<file path="config.mk">
export PLATFORM = ihp-sg13g2
export DESIGN_NAME = mempipe_ld_resp_flat
export DESIGN_NICKNAME = d
export VERILOG_FILES = /design/src/rtl/mempipe_ld_resp_if.sv /design/src/rtl/mempipe_ld_resp.sv /design/src/flat_wrapper.sv
export SDC_FILE = /design/constraint.sdc
export NUM_CORES = 1
export LEC_CHECK = 0
export BUFFER_PORTS_ARGS = -buffer_cell sg13g2_buf_1
export CORE_MARGIN = 25
export CORE_UTILIZATION = 35
export DETAILED_ROUTE_END_ITERATION = 6
export GPL_TIMING_DRIVEN = 0
export PLACE_DENSITY = 0.65
export SYNTH_ARGS = -nofsm -noshare
export SYNTH_HDL_FRONTEND = slang
export SYNTH_SLANG_ARGS = --single-unit
</file>
<file path="constraint.sdc">
create_clock -name clk -period 8.74 [get_ports clk]
set_input_delay 0.874 -clock clk [delete_from_list [all_inputs] [get_ports clk]]
set_output_delay 0.874 -clock clk [all_outputs]
set_load 0.005 [all_outputs]
</file>
<file path="src/rtl/mempipe_ld_resp_if.sv">
// Shared load-pipe types and the LDQ <-> mem-pipe request/broadcast interface.
// The package is kept here so the interface and the responder see one definition.
package mempipe_ld_resp_pkg;
  localparam int VADDR_W = 32;
  localparam int ID_W    = 3;

  typedef logic [VADDR_W-1:0] t_vaddr;

  typedef enum logic [1:0] {
    MEM_LOAD  = 2'd0,
    MEM_STORE = 2'd1,
    MEM_FILL  = 2'd2,
    MEM_SNOOP = 2'd3
  } t_mempipe_arb_type;

  typedef struct packed {
    t_mempipe_arb_type arb_type;
    logic [ID_W-1:0]   id;
    t_vaddr            addr;
  } t_mempipe_arb;

  typedef struct packed {
    logic complete;
    logic recycle;
  } t_mempipe_action;
endpackage

interface mempipe_ld_resp_if #(parameter int NUM_REQ = 8);
  import mempipe_ld_resp_pkg::*;

  logic [NUM_REQ-1:0]               req_mm0;
  t_mempipe_arb [NUM_REQ-1:0]       req_pkt_mm0;
  logic                             ext_block_mm0;
  logic                             flush;
  logic [NUM_REQ-1:0]               gnt_mm0;
  logic                             dc_lkp_valid_mm1;
  t_vaddr                           dc_lkp_addr_mm1;
  logic                             dc_hit_mm3;
  logic                             pipe_valid_mm5;
  t_mempipe_arb                     pipe_req_pkt_mm5;
  t_mempipe_action                  pipe_action_mm5;

  // master = load queue / dcache side, slave = the mem-pipe responder
  modport master (
    output req_mm0, req_pkt_mm0, ext_block_mm0, flush, dc_hit_mm3,
    input  gnt_mm0, dc_lkp_valid_mm1, dc_lkp_addr_mm1,
           pipe_valid_mm5, pipe_req_pkt_mm5, pipe_action_mm5
  );

  modport slave (
    input  req_mm0, req_pkt_mm0, ext_block_mm0, flush, dc_hit_mm3,
    output gnt_mm0, dc_lkp_valid_mm1, dc_lkp_addr_mm1,
           pipe_valid_mm5, pipe_req_pkt_mm5, pipe_action_mm5
  );
endinterface

</file>
<file path="src/rtl/mempipe_ld_resp.sv">
// Mem-pipe responder: round-robin grant of LDQ requests at mm0, dcache lookup at mm1,
// hit captured at mm3, complete/recycle broadcast at mm5, saturating perf counters.
module mempipe_ld_resp
  import mempipe_ld_resp_pkg::*;
#(
  parameter int NUM_REQ = 8,
  parameter int CNT_W   = 16
) (
  input  logic             clk,
  input  logic             reset,
  mempipe_ld_resp_if.slave bus,
  output logic [CNT_W-1:0] perf_complete_cnt,
  output logic [CNT_W-1:0] perf_recycle_cnt
);

  localparam int PTR_W = (NUM_REQ > 1) ? $clog2(NUM_REQ) : 1;

  logic [PTR_W-1:0]   rr_ptr;
  logic [PTR_W-1:0]   gnt_idx;
  logic [NUM_REQ-1:0] gnt;
  logic               gnt_any;

  logic [5:1]         v;
  t_mempipe_arb       pkt [1:5];
  logic               hit_mm4;
  logic               hit_mm5;

  t_mempipe_arb       pkt_out;
  t_mempipe_action    action;

  // Round-robin search starting at rr_ptr; held off during reset, ext block and flush.
  always_comb begin : arb
    logic [PTR_W-1:0] idx;
    // NOTE: every combinational output gets a default first so no path can infer a latch.
    gnt     = '0;
    gnt_idx = '0;
    gnt_any = 1'b0;
    idx     = '0;
    if (!reset && !bus.ext_block_mm0 && !bus.flush) begin
      for (int i = 0; i < NUM_REQ; i++) begin
        idx = PTR_W'((int'(rr_ptr) + i) % NUM_REQ);
        if (!gnt_any && bus.req_mm0[idx]) begin
          gnt_any      = 1'b1;
          gnt[idx]     = 1'b1;
          gnt_idx      = idx;
        end
      end
    end
  end

  assign bus.gnt_mm0 = gnt;

  // NOTE: state uses non-blocking assignments so every stage samples pre-edge values.
  always_ff @(posedge clk or posedge reset) begin
    if (reset) begin
      rr_ptr  <= '0;
      v       <= '0;
      hit_mm4 <= 1'b0;
      hit_mm5 <= 1'b0;
      for (int k = 1; k <= 5; k++) pkt[k] <= '0;
    end else begin
      if (gnt_any) rr_ptr <= PTR_W'((int'(gnt_idx) + 1) % NUM_REQ);
      v[1]   <= gnt_any & ~bus.flush;
      pkt[1] <= bus.req_pkt_mm0[gnt_idx];
      for (int k = 2; k <= 5; k++) begin
        v[k]   <= v[k-1] & ~bus.flush;
        pkt[k] <= pkt[k-1];
      end
      hit_mm4 <= bus.dc_hit_mm3;
      hit_mm5 <= hit_mm4;
    end
  end

  assign bus.dc_lkp_valid_mm1 = v[1];
  assign bus.dc_lkp_addr_mm1  = pkt[1].addr;

  // The mm5 broadcast is already committed, so a same-cycle flush does not suppress it.
  always_comb begin
    pkt_out          = pkt[5];
    pkt_out.arb_type = MEM_LOAD;
    action.complete  = v[5] & hit_mm5;
    action.recycle   = v[5] & ~hit_mm5;
  end

  assign bus.pipe_valid_mm5   = v[5];
  assign bus.pipe_req_pkt_mm5 = pkt_out;
  assign bus.pipe_action_mm5  = action;

  always_ff @(posedge clk or posedge reset) begin
    if (reset) begin
      perf_complete_cnt <= '0;
      perf_recycle_cnt  <= '0;
    end else begin
      if (action.complete && perf_complete_cnt != {CNT_W{1'b1}})
        perf_complete_cnt <= perf_complete_cnt + 1'b1;
      if (action.recycle && perf_recycle_cnt != {CNT_W{1'b1}})
        perf_recycle_cnt <= perf_recycle_cnt + 1'b1;
    end
  end

  a_gnt_onehot0 : assert property (@(posedge clk) disable iff (reset) $onehot0(gnt));
  a_gnt_subset  : assert property (@(posedge clk) disable iff (reset)
                                   (gnt & ~bus.req_mm0) == '0);
  a_gnt_is_load : assert property (@(posedge clk) disable iff (reset)
                                   gnt_any |-> bus.req_pkt_mm0[gnt_idx].arb_type == MEM_LOAD);

endmodule

</file>
<file path="src/flat_wrapper.sv">
// flat-port wrapper written by rule: the top's interface ports become plain ports
module mempipe_ld_resp_flat import mempipe_ld_resp_pkg::*;
#(
  parameter int NUM_REQ = 8,
  parameter int CNT_W   = 16
)
  (clk, reset, perf_complete_cnt, perf_recycle_cnt, bus_req_mm0, bus_req_pkt_mm0, bus_ext_block_mm0, bus_flush, bus_dc_hit_mm3, bus_gnt_mm0, bus_dc_lkp_valid_mm1, bus_dc_lkp_addr_mm1, bus_pipe_valid_mm5, bus_pipe_req_pkt_mm5, bus_pipe_action_mm5);
  mempipe_ld_resp_if #(.NUM_REQ(NUM_REQ)) bus_i ();
  input  logic clk;
  input  logic reset;
  output logic [CNT_W-1:0] perf_complete_cnt;
  output logic [CNT_W-1:0] perf_recycle_cnt;
  input wire logic [$bits(bus_i.req_mm0)-1:0] bus_req_mm0;
  input wire logic [$bits(bus_i.req_pkt_mm0)-1:0] bus_req_pkt_mm0;
  input wire logic [$bits(bus_i.ext_block_mm0)-1:0] bus_ext_block_mm0;
  input wire logic [$bits(bus_i.flush)-1:0] bus_flush;
  input wire logic [$bits(bus_i.dc_hit_mm3)-1:0] bus_dc_hit_mm3;
  output wire logic [$bits(bus_i.gnt_mm0)-1:0] bus_gnt_mm0;
  output wire logic [$bits(bus_i.dc_lkp_valid_mm1)-1:0] bus_dc_lkp_valid_mm1;
  output wire logic [$bits(bus_i.dc_lkp_addr_mm1)-1:0] bus_dc_lkp_addr_mm1;
  output wire logic [$bits(bus_i.pipe_valid_mm5)-1:0] bus_pipe_valid_mm5;
  output wire logic [$bits(bus_i.pipe_req_pkt_mm5)-1:0] bus_pipe_req_pkt_mm5;
  output wire logic [$bits(bus_i.pipe_action_mm5)-1:0] bus_pipe_action_mm5;
  assign bus_i.req_mm0 = bus_req_mm0;
  assign bus_i.req_pkt_mm0 = bus_req_pkt_mm0;
  assign bus_i.ext_block_mm0 = bus_ext_block_mm0;
  assign bus_i.flush = bus_flush;
  assign bus_i.dc_hit_mm3 = bus_dc_hit_mm3;
  assign bus_gnt_mm0 = bus_i.gnt_mm0;
  assign bus_dc_lkp_valid_mm1 = bus_i.dc_lkp_valid_mm1;
  assign bus_dc_lkp_addr_mm1 = bus_i.dc_lkp_addr_mm1;
  assign bus_pipe_valid_mm5 = bus_i.pipe_valid_mm5;
  assign bus_pipe_req_pkt_mm5 = bus_i.pipe_req_pkt_mm5;
  assign bus_pipe_action_mm5 = bus_i.pipe_action_mm5;
  mempipe_ld_resp #(.NUM_REQ(NUM_REQ), .CNT_W(CNT_W)) u_core (.clk(clk), .reset(reset), .bus(bus_i), .perf_complete_cnt(perf_complete_cnt), .perf_recycle_cnt(perf_recycle_cnt));
endmodule
</file>
==> metrics.txt, run 1 <==
status finished, final reports clean; H-tree depth 2; Antenna Nets Post-Route 0; sequential power share 0.398; Switching Share 0.318; Worst-Margin Slew 0.491 ns; Die Y-Extent 303 um; GR peak layer Metal2; Initial Util 0.356; Multi-input gate area 8640 sq um; Clock Path Buffers 3; net switching power 0.00142 W; register-to-register setup slack 4.86 ns; Final setup violation count 0; setup bufs post-CTS 0; CTS tree done; Core Box Area 62900 sq um; Mapped Cells 1278; vias in the first global route 12400; Util after Layout 0.442; Peak VDD IR 4820 uV; worst clock skew 0.0178 ns; CP endpoint kind output pin; drt wl/cell 43.4 um; Finished Layout Cells 1860; Reg-to-Reg End u_core.bus.dc_lkp_addr_mm1[1]; Rel. slew slack 0.804; cell internal pwr 0.00304 W; Reg clk slew, reported paths 0.03 ns; first-pass GRT wire length 111000 um; via/cell ratio 6.53; fmax 215 MHz; pins over their fanout limit 0; Crit. Startpoint u_core.rr_ptr[1]; Hold Crit Class flop to flop; RSZ-0062 raised after global routing false; mean post-synth cell area 17.5 sq um; number of gates resized after CTS 0; Gate power share 0.420; Final Hold Viols 0; PortBufs 396; Seq/Total Area, Yosys 0.475; share of cells above drive strength 1 0.0898; Tapcells 0; final instance area 27800 sq um; max-slew violation count 0; TritonCTS Sinks 217; first drt pass iteration count 5; root buf cell buf_8; Cell Rows 66; Metal3 Use GR 0.181; Period Utilization, post-route 0.531; nets 2169; R2R depth 19; Die W 303 um; Metal2 GRT Util 0.264; pwr/cell area 161 nW/um^2; DRC Markers 0; DRT iter0 DRCs 1217; Crit Reg-Reg Startpoint u_core.rr_ptr[1]; setup ws final 4.10 ns; GRT Total Usage 0.111; area grow syn2layout 24.2%; Antenna diodes 0; leakage 2350 nW; top_reg_cell synth dfrbpq_1; Post-DP Area 26300 sq um; Worst Path Class, Setup flop to output pin; minimum clock period 4.64 ns; yosys warns 1; DRT Wirelength 80700 um; Total Negative Setup Slacks 0 ns; dpl cells 1823; most common cell after layout, fill and taps aside buf_1; Place WS 4.16 ns; maxcap violations 0; initial antenna violation count 0; Fillers 3827; IO Pins 422; Placer Congestion 0.609; Clk pwr share 0.182; die area 91800 sq um; largest net degree at the start of global routing 11; GR Layer Usage Metal4 0.00910; WP data required 7.87 ns; CP Launch Type flop; hpwl dp 69300 um; GRT overflow 0; Yosys reg bits 217; storage element area 10600 sq um; critical path arrival 3.77 ns; Post-CTS Hold Buffers 0; cell area after synthesis 22400 sq um; CTS Buf Count 33; commonest non-fill, non-tap cells in the layout 646 x buf_1, 217 x dfrbpq_1, 147 x and3_1, 131 x a21oi_1, 121 x inv_1; CP max FO 8; via count 12100; Clk Latency, worst-skew pair 0.31 ns; Yosys cell types 39; CP endpoint bus_gnt_mm0[3]
==> through the flow <==
step,total power [W],hold WS [ns]
4_1_cts,0.00447,0.179
2_1_floorplan,0.00290,0.184
6_report,0.00446,0.183
5_1_grt,0.00467,0.178
3_5_place_dp,0.00366,0.184
3_3_place_gp,0.00347,0.184
==> cells by family after synthesis <==
kind of cell,Yosys count,share of synthesized area
compound gates,224,0.104
other cells,1,0.000324
mux,33,0.0376
xor+xnor,28,0.0182
buf+inv,324,0.139
flops,217,0.475
simple gates,451,0.226
==> routing by layer <==
layer   wire [um]  share of wire  vias up
Metal2      39300           0.49     5773
Metal1          -              -     5816
Metal4       4860          0.060       10
Metal5        114         0.0014        -
Metal3      36400           0.45      548
==> registers in the layout, summed over array words and instances (netlist names) <==
name / flops
u_core.bus.dc_lkp_addr_mm1: 32
u_core.bus.pipe_req_pkt_mm5: 35
u_core.hit_mm4: 1
u_core.hit_mm5: 1
u_core.perf_complete_cnt: 16
u_core.perf_recycle_cnt: 16
u_core.pkt: 108
u_core.rr_ptr: 3
u_core.v: 5
==> layout make-up <==
type	instances	share of cell area
plain buffers	203	0.0879
clock buffers	34	0.0516
clock inverters	1	0.000196
inverters	121	0.0238
multi-input cells	736	0.311
flip-flops and latches	217	0.382
tie cells	2	0.000522
repair buffers	546	0.143
==> critical path, stage by stage (launching register included) <==
cell	delay, ns
dfrbpq_1	0.24
buf_16	0.11
buf_1	0.18
buf_8	0.13
buf_1	0.16
buf_8	0.12
buf_1	0.15
nor2_1	0.22
a221oi_1	0.19
nor2_2	0.16
nand4_1	0.29
nand3_1	0.16
buf_8	0.12
buf_8	0.08
buf_1	0.35
buf_8	0.18
buf_1	0.19
and2_1	0.18
and3_1	0.13
buf_1	0.11
==> worst min path at each step <==
stage / end / cells past startpoint / slack (ns) / start
3_3_place_gp: u_core.pkt[95] / 0 / 0.18 / u_core.pkt[132]
4_1_cts: u_core.pkt[90] / 0 / 0.18 / u_core.pkt[127]
3_5_place_dp: u_core.bus.pipe_req_pkt_mm5[10] / 0 / 0.18 / u_core.pkt[47]
6_report: u_core.pkt[77] / 0 / 0.18 / u_core.pkt[114]
5_1_grt: u_core.pkt[60] / 0 / 0.18 / u_core.pkt[97]
2_1_floorplan: u_core.bus.pipe_req_pkt_mm5[0] / 0 / 0.18 / u_core.pkt[37]
==> cells in the mapped netlist, types with 22 or more instances <==
cell type    n  area, sq um
nor2_1      36          261
buf_2       40          363
buf_1      100          726
nor4_2      22          479
and3_1     147         1870
o21ai_1     28          254
a221oi_1    44          639
a21oi_1    131         1190
buf_8       35          826
nand2_1     37          269
nor4_1     118         1280
dfrbpq_1   217        10600
inv_1      120          653
buf_4       24          348
==> power groups by stage <==
stage          clock network [W]  logic (W)  registers, W
2_1_floorplan                  0    0.00112       0.00179
3_3_place_gp                   0    0.00166       0.00181
3_5_place_dp                   0    0.00187       0.00179
4_1_cts                 0.000811    0.00187       0.00178
5_1_grt                 0.000847    0.00202       0.00180
6_report                0.000810    0.00187       0.00178
Power figures use the tool's default switching activity.
==> run 2: changes to the inputs <==
--- a/config.mk
+++ b/config.mk
@@ -10,7 +10,7 @@
 export CORE_UTILIZATION = 35
 export DETAILED_ROUTE_END_ITERATION = 6
 export GPL_TIMING_DRIVEN = 0
-export PLACE_DENSITY = 0.65
+export PLACE_DENSITY = 0.67
 export SYNTH_ARGS = -nofsm -noshare
 export SYNTH_HDL_FRONTEND = slang
 export SYNTH_SLANG_ARGS = --single-unit
==> constraint.sdc (replaced) <==
create_clock -name clk -period 4.2 [get_ports clk]
set_input_delay 0.42 -clock clk [delete_from_list [all_inputs] [get_ports clk]]
set_output_delay 0.42 -clock clk [all_outputs]
set_load 0.005 [all_outputs]
==> run 2 against run 1 <==
Compared with the run above:
- non-clock buffer count unchanged
- via count decreased by 0.34%
- flip-flop and latch count unchanged
- critical path type unchanged
- first-iteration DRC count decreased by 19%
==> metrics.txt, run 2 (synthesis gave the netlist of run 1 again) <==
status finished, final reports clean (unchanged); fmax 253 MHz; worst clock skew 0.0154 ns (was 0.0178 ns); Die Y-Extent 303 um (unchanged); Reg clk slew, reported paths 0.03 ns (about the same); initial antenna violation count 0 (unchanged); pwr/cell area 333 nW/um^2 (was 161 nW/um^2); RSZ-0062 raised after global routing false (unchanged); Hold Crit Class flop to flop (unchanged); first drt pass iteration count 5 (unchanged); first-pass GRT wire length 109000 um (was 111000 um); DRT Wirelength 79400 um (was 80700 um); setup ws final 0.254 ns (was 4.10 ns); via count 12100 (about the same); Crit Reg-Reg Startpoint u_core.rr_ptr[1] (unchanged); Crit. Startpoint u_core.rr_ptr[1] (unchanged); commonest non-fill, non-tap cells in the layout 642 x buf_1, 217 x dfrbpq_1, 147 x and3_1, 131 x a21oi_1, 120 x inv_1 (was 646 x buf_1, 217 x dfrbpq_1, 147 x and3_1, 131 x a21oi_1, 121 x inv_1); Die W 303 um (unchanged); leakage 2350 nW (about the same); critical path arrival 3.53 ns (was 3.77 ns); Hold Crit Start u_core.pkt[76] (was u_core.pkt[114]); Cell Rows 66 (unchanged); Period Utilization, post-route 0.940; Core Box Area 62900 sq um (unchanged); share of cells above drive strength 1 0.0925 (was 0.0898); Initial Util 0.356 (unchanged); DRC Markers 0 (unchanged); Final setup violation count 0 (unchanged); worst hold slack 0.179 ns (was 0.183 ns); Peak VDD IR 5320 uV (was 4820 uV); Tapcells 0 (unchanged); DRT iter0 DRCs 981 (was 1217); Total Negative Setup Slacks 0 ns (unchanged); CP endpoint kind output pin (unchanged); Clk Latency, worst-skew pair 0.31 ns (about the same); Finished Layout Cells 1860 (unchanged); hpwl dp 68700 um (was 69300 um); largest net degree at the start of global routing 11 (unchanged); via/cell ratio 6.51 (was 6.53); vias in the first global route 12000 (was 12400); drt wl/cell 42.7 um (was 43.4 um); Reg with most FFs u_core.pkt (unchanged); Antenna diodes 0 (unchanged); Rel. slew slack 0.791 (was 0.804); minimum clock period 3.95 ns; CTS tree done (unchanged); Worst Path Class, Setup flop to output pin (unchanged); GRT overflow 0 (unchanged); CP Launch Type flop (unchanged); WP data required 3.78 ns (was 7.87 ns); IO Pins 422 (unchanged); Fillers 3823 (was 3827); pins over their fanout limit 0 (unchanged); max-slew violation count 0 (unchanged); Placer Congestion 0.611 (was 0.609); root buf cell buf_8 (unchanged); die area 91800 sq um (unchanged); GRT Total Usage 0.109 (was 0.111); CP max FO 8 (unchanged); max reg flops 108 (unchanged); Post-CTS Hold Buffers 0 (unchanged); H-tree depth 2 (unchanged); maxcap violations 0 (unchanged); dpl cells 1822 (was 1823); most common cell after layout, fill and taps aside buf_1 (unchanged); TritonCTS Sinks 217 (unchanged); Final Hold Viols 0 (unchanged); Clock Path Buffers 3 (unchanged); area grow syn2layout 24.2% (about the same); Worst-Margin Slew 0.523 ns (was 0.491 ns); Antenna Nets Post-Route 0 (unchanged); CTS Buf Count 33 (unchanged); nets 2169 (unchanged); PortBufs 396 (unchanged); Place WS 0.316 ns (was 4.16 ns)
==> run 2: changes by cell type in the layout (fill, tap and decap cells not counted) <==
| cell | previous run | this run |
|---|---|---|
| inv_1 | 121 | 120 |
| buf_2 | 40 | 44 |
| buf_1 | 646 | 642 |
| inv_2 | 1 | 2 |
==> run 2: stage by stage <==
stage	power [W]	cell area [sq um]	utilization
after global placement	0.00720	25300	0.402
final	0.00925	27800	0.442
after CTS	0.00926	27800	0.442
after detailed placement	0.00759	26300	0.419
after global routing	0.00967	27800	0.442
after floorplan	0.00602	22400	-
==> run 2: final cells by class <==
cell class	instances	area, sq um	area share
Inverter	121	662	0.0238
Timing Repair Buffer	546	3970	0.143
Tie cell	2	14.5	0.000522
Clock inverter	1	5.44	0.000196
Multi-Input combinational cell	736	8640	0.311
Buffer	203	2440	0.0879
Clock buffer	34	1430	0.0516
Sequential cell	217	10600	0.382
==> run 2: timing repair <==
item	4_1_cts	5_1_grt
setup buffers	0	1
gates resized for setup	0	4
endpoints found under the setup margin	0	1
==> run 2: worst paths after layout <==
| path | endpoint | slack (ns) | depth (start not counted) |
|---|---|---|---|
| min reg2reg | u_core.pkt[39] | 0.18 | 0 |
| max | bus_gnt_mm0[3] | 0.25 | 19 |
| max reg2reg | u_core.bus.dc_lkp_addr_mm1[3] | 0.38 | 19 |
| min | u_core.pkt[39] | 0.18 | 0 |
| max in group asynchronous | u_core.bus.pipe_req_pkt_mm5[26] | 2.68 | 7 |
| min in group asynchronous | u_core.pkt[78] | 0.57 | 3 |
==> run 2: critical path, cell delays in order, from the launching register on <==
cell	delay [ns]
dfrbpq_1	0.23
buf_16	0.10
buf_1	0.24
buf_8	0.15
buf_1	0.18
buf_8	0.13
buf_1	0.19
nor2_1	0.17
a221oi_1	0.32
nor2b_1	0.14
a22oi_1	0.17
nand3_1	0.16
buf_8	0.13
buf_8	0.09
buf_2	0.19
buf_8	0.13
buf_1	0.17
and2_1	0.15
and3_1	0.10
buf_1	0.09
==> run 2: report_power, final <==
part           switching [W]  total [W]  internal (W)
Combinational        0.00223    0.00388       0.00164
Sequential         0.0000987    0.00370       0.00360
Clock               0.000582    0.00167       0.00108
==> run 2: metal layers <==
layer	GRT usage	routed length, um
Metal2	0.266	38800
Metal3	0.177	36200
Metal5	0	16
Metal4	0.00248	4340
==> run 3: changes to the inputs <==
--- a/config.mk
+++ b/config.mk
@@ -8,9 +8,10 @@
 export BUFFER_PORTS_ARGS = -buffer_cell sg13g2_buf_1
 export CORE_MARGIN = 25
 export CORE_UTILIZATION = 35
+export CTS_BUF_LIST = sg13g2_buf_16
 export DETAILED_ROUTE_END_ITERATION = 6
 export GPL_TIMING_DRIVEN = 0
-export PLACE_DENSITY = 0.67
+export PLACE_DENSITY = 0.61
 export SYNTH_ARGS = -nofsm -noshare
 export SYNTH_HDL_FRONTEND = slang
 export SYNTH_SLANG_ARGS = --single-unit
==> run 3 against run 2 <==
Compared with the run above:
- routed wire length rose by 1.4%
- highest routed layer unchanged
- via count rose by 1.2%
- sequential power barely moved
==> metrics.txt, run 3 (synthesis gave the netlist of run 1 again) <==
via/cell ratio 6.58 (was 6.51); worst clock skew 0.0117 ns (was 0.0154 ns); Reg clk slew, reported paths 0.03 ns (about the same); fmax 252 MHz (was 253 MHz); R2R depth 19 (unchanged); GRT overflow 0 (unchanged); setup ws final 0.232 ns (was 0.254 ns); pwr/cell area 335 nW/um^2 (was 333 nW/um^2); Die W 303 um (unchanged); Tapcells 0 (unchanged); nets 2170 (was 2169); status finished, final reports clean (unchanged); Die Y-Extent 303 um (unchanged); critical path arrival 3.55 ns (was 3.53 ns); Crit path largest cell delay 0.34 ns (was 0.32 ns); drt wl/cell 43.3 um (was 42.7 um); commonest non-fill, non-tap cells in the layout 643 x buf_1, 217 x dfrbpq_1, 147 x and3_1, 131 x a21oi_1, 120 x inv_1 (was 642 x buf_1, 217 x dfrbpq_1, 147 x and3_1, 131 x a21oi_1, 120 x inv_1); Final setup violation count 0 (unchanged); Initial Util 0.356 (unchanged); die area 91800 sq um (unchanged); initial antenna violation count 0 (unchanged); sequential power share 0.395 (was 0.400); hpwl dp 69500 um (was 68700 um); Antenna Nets Post-Route 0 (unchanged); Placer Congestion 0.604 (was 0.611); area grow syn2layout 24.7% (was 24.2%); WP data required 3.78 ns (about the same); leakage 2330 nW (was 2350 nW); Worst Path Class, Setup flop to output pin (unchanged); minimum clock period 3.97 ns (was 3.95 ns); Hold Path Depth 0 (unchanged); Cell Rows 66 (unchanged); CTS tree done (unchanged); register-to-register setup slack 0.38 ns (about the same); DR WL Metal4 5280 um (was 4340 um); DRC Markers 0 (unchanged); CTS Buf Count 33 (unchanged); CP max FO 8 (unchanged); maxcap violations 0 (unchanged); Clk pwr share 0.190 (was 0.180); largest net degree at the start of global routing 9 (was 11); vias in the first global route 12200 (was 12000); DRT iter0 DRCs 976 (was 981); first-pass GRT wire length 110000 um (was 109000 um); max-slew violation count 0 (unchanged); Core Box Area 62900 sq um (unchanged); RSZ-0062 raised after global routing false (unchanged); PortBufs 396 (unchanged); WL Metal3 37000 um (was 36200 um); Total Negative Setup Slacks 0 ns (unchanged); cell internal pwr 0.00642 W (was 0.00633 W); IO Pins 422 (unchanged); net switching power 0.00294 W (was 0.00291 W); Place WS 0.255 ns (was 0.316 ns); Crit Reg-Reg Startpoint u_core.rr_ptr[1] (unchanged); most common cell after layout, fill and taps aside buf_1 (unchanged); Antenna diodes 0 (unchanged); Hold Crit Class flop to flop (unchanged); Hold EP u_core.pkt[48] (was u_core.pkt[39]); Critical-path top delay cell a221oi_1 (unchanged); DRT Wirelength 80500 um (was 79400 um); Worst-Margin Slew 0.468 ns (was 0.523 ns); TritonCTS Sinks 217 (unchanged); root buf cell buf_16 (was buf_8); share of cells above drive strength 1 0.0924 (was 0.0925); Reg with most FFs u_core.pkt (unchanged); pins over their fanout limit 0 (unchanged); first drt pass iteration count 5 (unchanged); GRT Total Usage 0.111 (was 0.109); Gate power share 0.414 (was 0.419); CP Launch Type flop (unchanged); H-tree depth 2 (unchanged); Post-CTS Hold Buffers 0 (unchanged); Clock Path Buffers 3 (unchanged); max reg flops 108 (unchanged); Fillers 3849 (was 3823); Final Hold Viols 0 (unchanged); Reg-to-Reg End u_core.bus.dc_lkp_addr_mm1[18] (was u_core.bus.dc_lkp_addr_mm1[3]); Metal2 WL 38100 um (was 38800 um); Peak VDD IR 5860 uV (was 5320 uV); Rel. slew slack 0.813 (was 0.791); Period Utilization, post-route 0.945 (was 0.940); Hold Crit Start u_core.pkt[85] (was u_core.pkt[76]); Switching Share 0.314 (was 0.315); Clk Latency, worst-skew pair 0.25 ns (was 0.31 ns); CP endpoint kind output pin (unchanged); critical-path cell list buf_16, buf_1, buf_8, buf_1, buf_8, buf_1, nor2_1, a221oi_1, nor2b_1, a22oi_1, nand3_1, buf_8, buf_8, buf_2, buf_8, buf_1, and2_1, and3_1, buf_1 (unchanged); via count 12300 (was 12100)
## run 3: how the worst max path moves through the flow
stage / from / end / slack, ns / cells after the start
4_1_cts: u_core.rr_ptr[1] / bus_gnt_mm0[3] / 0.04 / 19
3_5_place_dp: u_core.rr_ptr[1] / u_core.bus.dc_lkp_addr_mm1[1] / 0.25 / 19
5_1_grt: u_core.rr_ptr[1] / bus_gnt_mm0[3] / 0.04 / 19
6_report: u_core.rr_ptr[1] / bus_gnt_mm0[3] / 0.23 / 19
3_3_place_gp: reset / u_core.bus.pipe_req_pkt_mm5[16] / 0.74 / 2
2_1_floorplan: reset / u_core.bus.dc_lkp_addr_mm1[0] / 1.71 / 1
## run 3: what timing repair did
item                                    4_1_cts  5_1_grt
resized for setup                             0        4
endpoints found under the setup margin        0        2
setup buffers                                 0        1
## run 3: layout make-up
class                           instances  area, sq um  area share
Tie cell                                2         14.5    0.000520
Inverter                              121          662      0.0237
Sequential cell                       217        10600       0.381
Clock inverter                          1         5.44    0.000195
Multi-Input combinational cell        736         8640       0.310
Buffer                                203         2440      0.0875
Timing Repair Buffer                  547         3980       0.142
Clock buffer                           34         1540      0.0552
## run 3: critical path, delay by kind of cell, from the launching register on
kind / cells / cell delay (ns)
compound gates: 2 / 0.51
buf+inv: 12 / 1.79
flops: 1 / 0.24
simple gates: 5 / 0.74
## run 3: layer usage
layer / global-route usage / up-vias / share of wire
Metal4: 0.00446 / 14 / 0.066
Metal2: 0.265 / 5739 / 0.47
Metal3: 0.183 / 674 / 0.46
Metal1: - / 5826 / -
Metal5: 0 / - / 0.0014
## run 3: power groups by stage
stage	sequential [W]	combinational [W]	clock [W]
after CTS	0.00371	0.00387	0.00180
after global routing	0.00374	0.00418	0.00187
final	0.00370	0.00388	0.00178
after detailed placement	0.00373	0.00386	0
after global placement	0.00374	0.00346	0
after floorplan	0.00369	0.00233	0
## run 3: metrics by stage
stage | cell area, sq um | hold slack (ns) | utilization | instances | total power, W
final | 27900 | 0.188 | 0.444 | 1861 | 0.00936
after floorplan | 22400 | 0.184 | - | 1279 | 0.00602
after global placement | 25300 | 0.184 | 0.402 | 1675 | 0.00720
after global routing | 27900 | 0.185 | 0.444 | 1861 | 0.00979
after CTS | 27900 | 0.177 | 0.444 | 1860 | 0.00938
after detailed placement | 26400 | 0.184 | 0.419 | 1825 | 0.00759
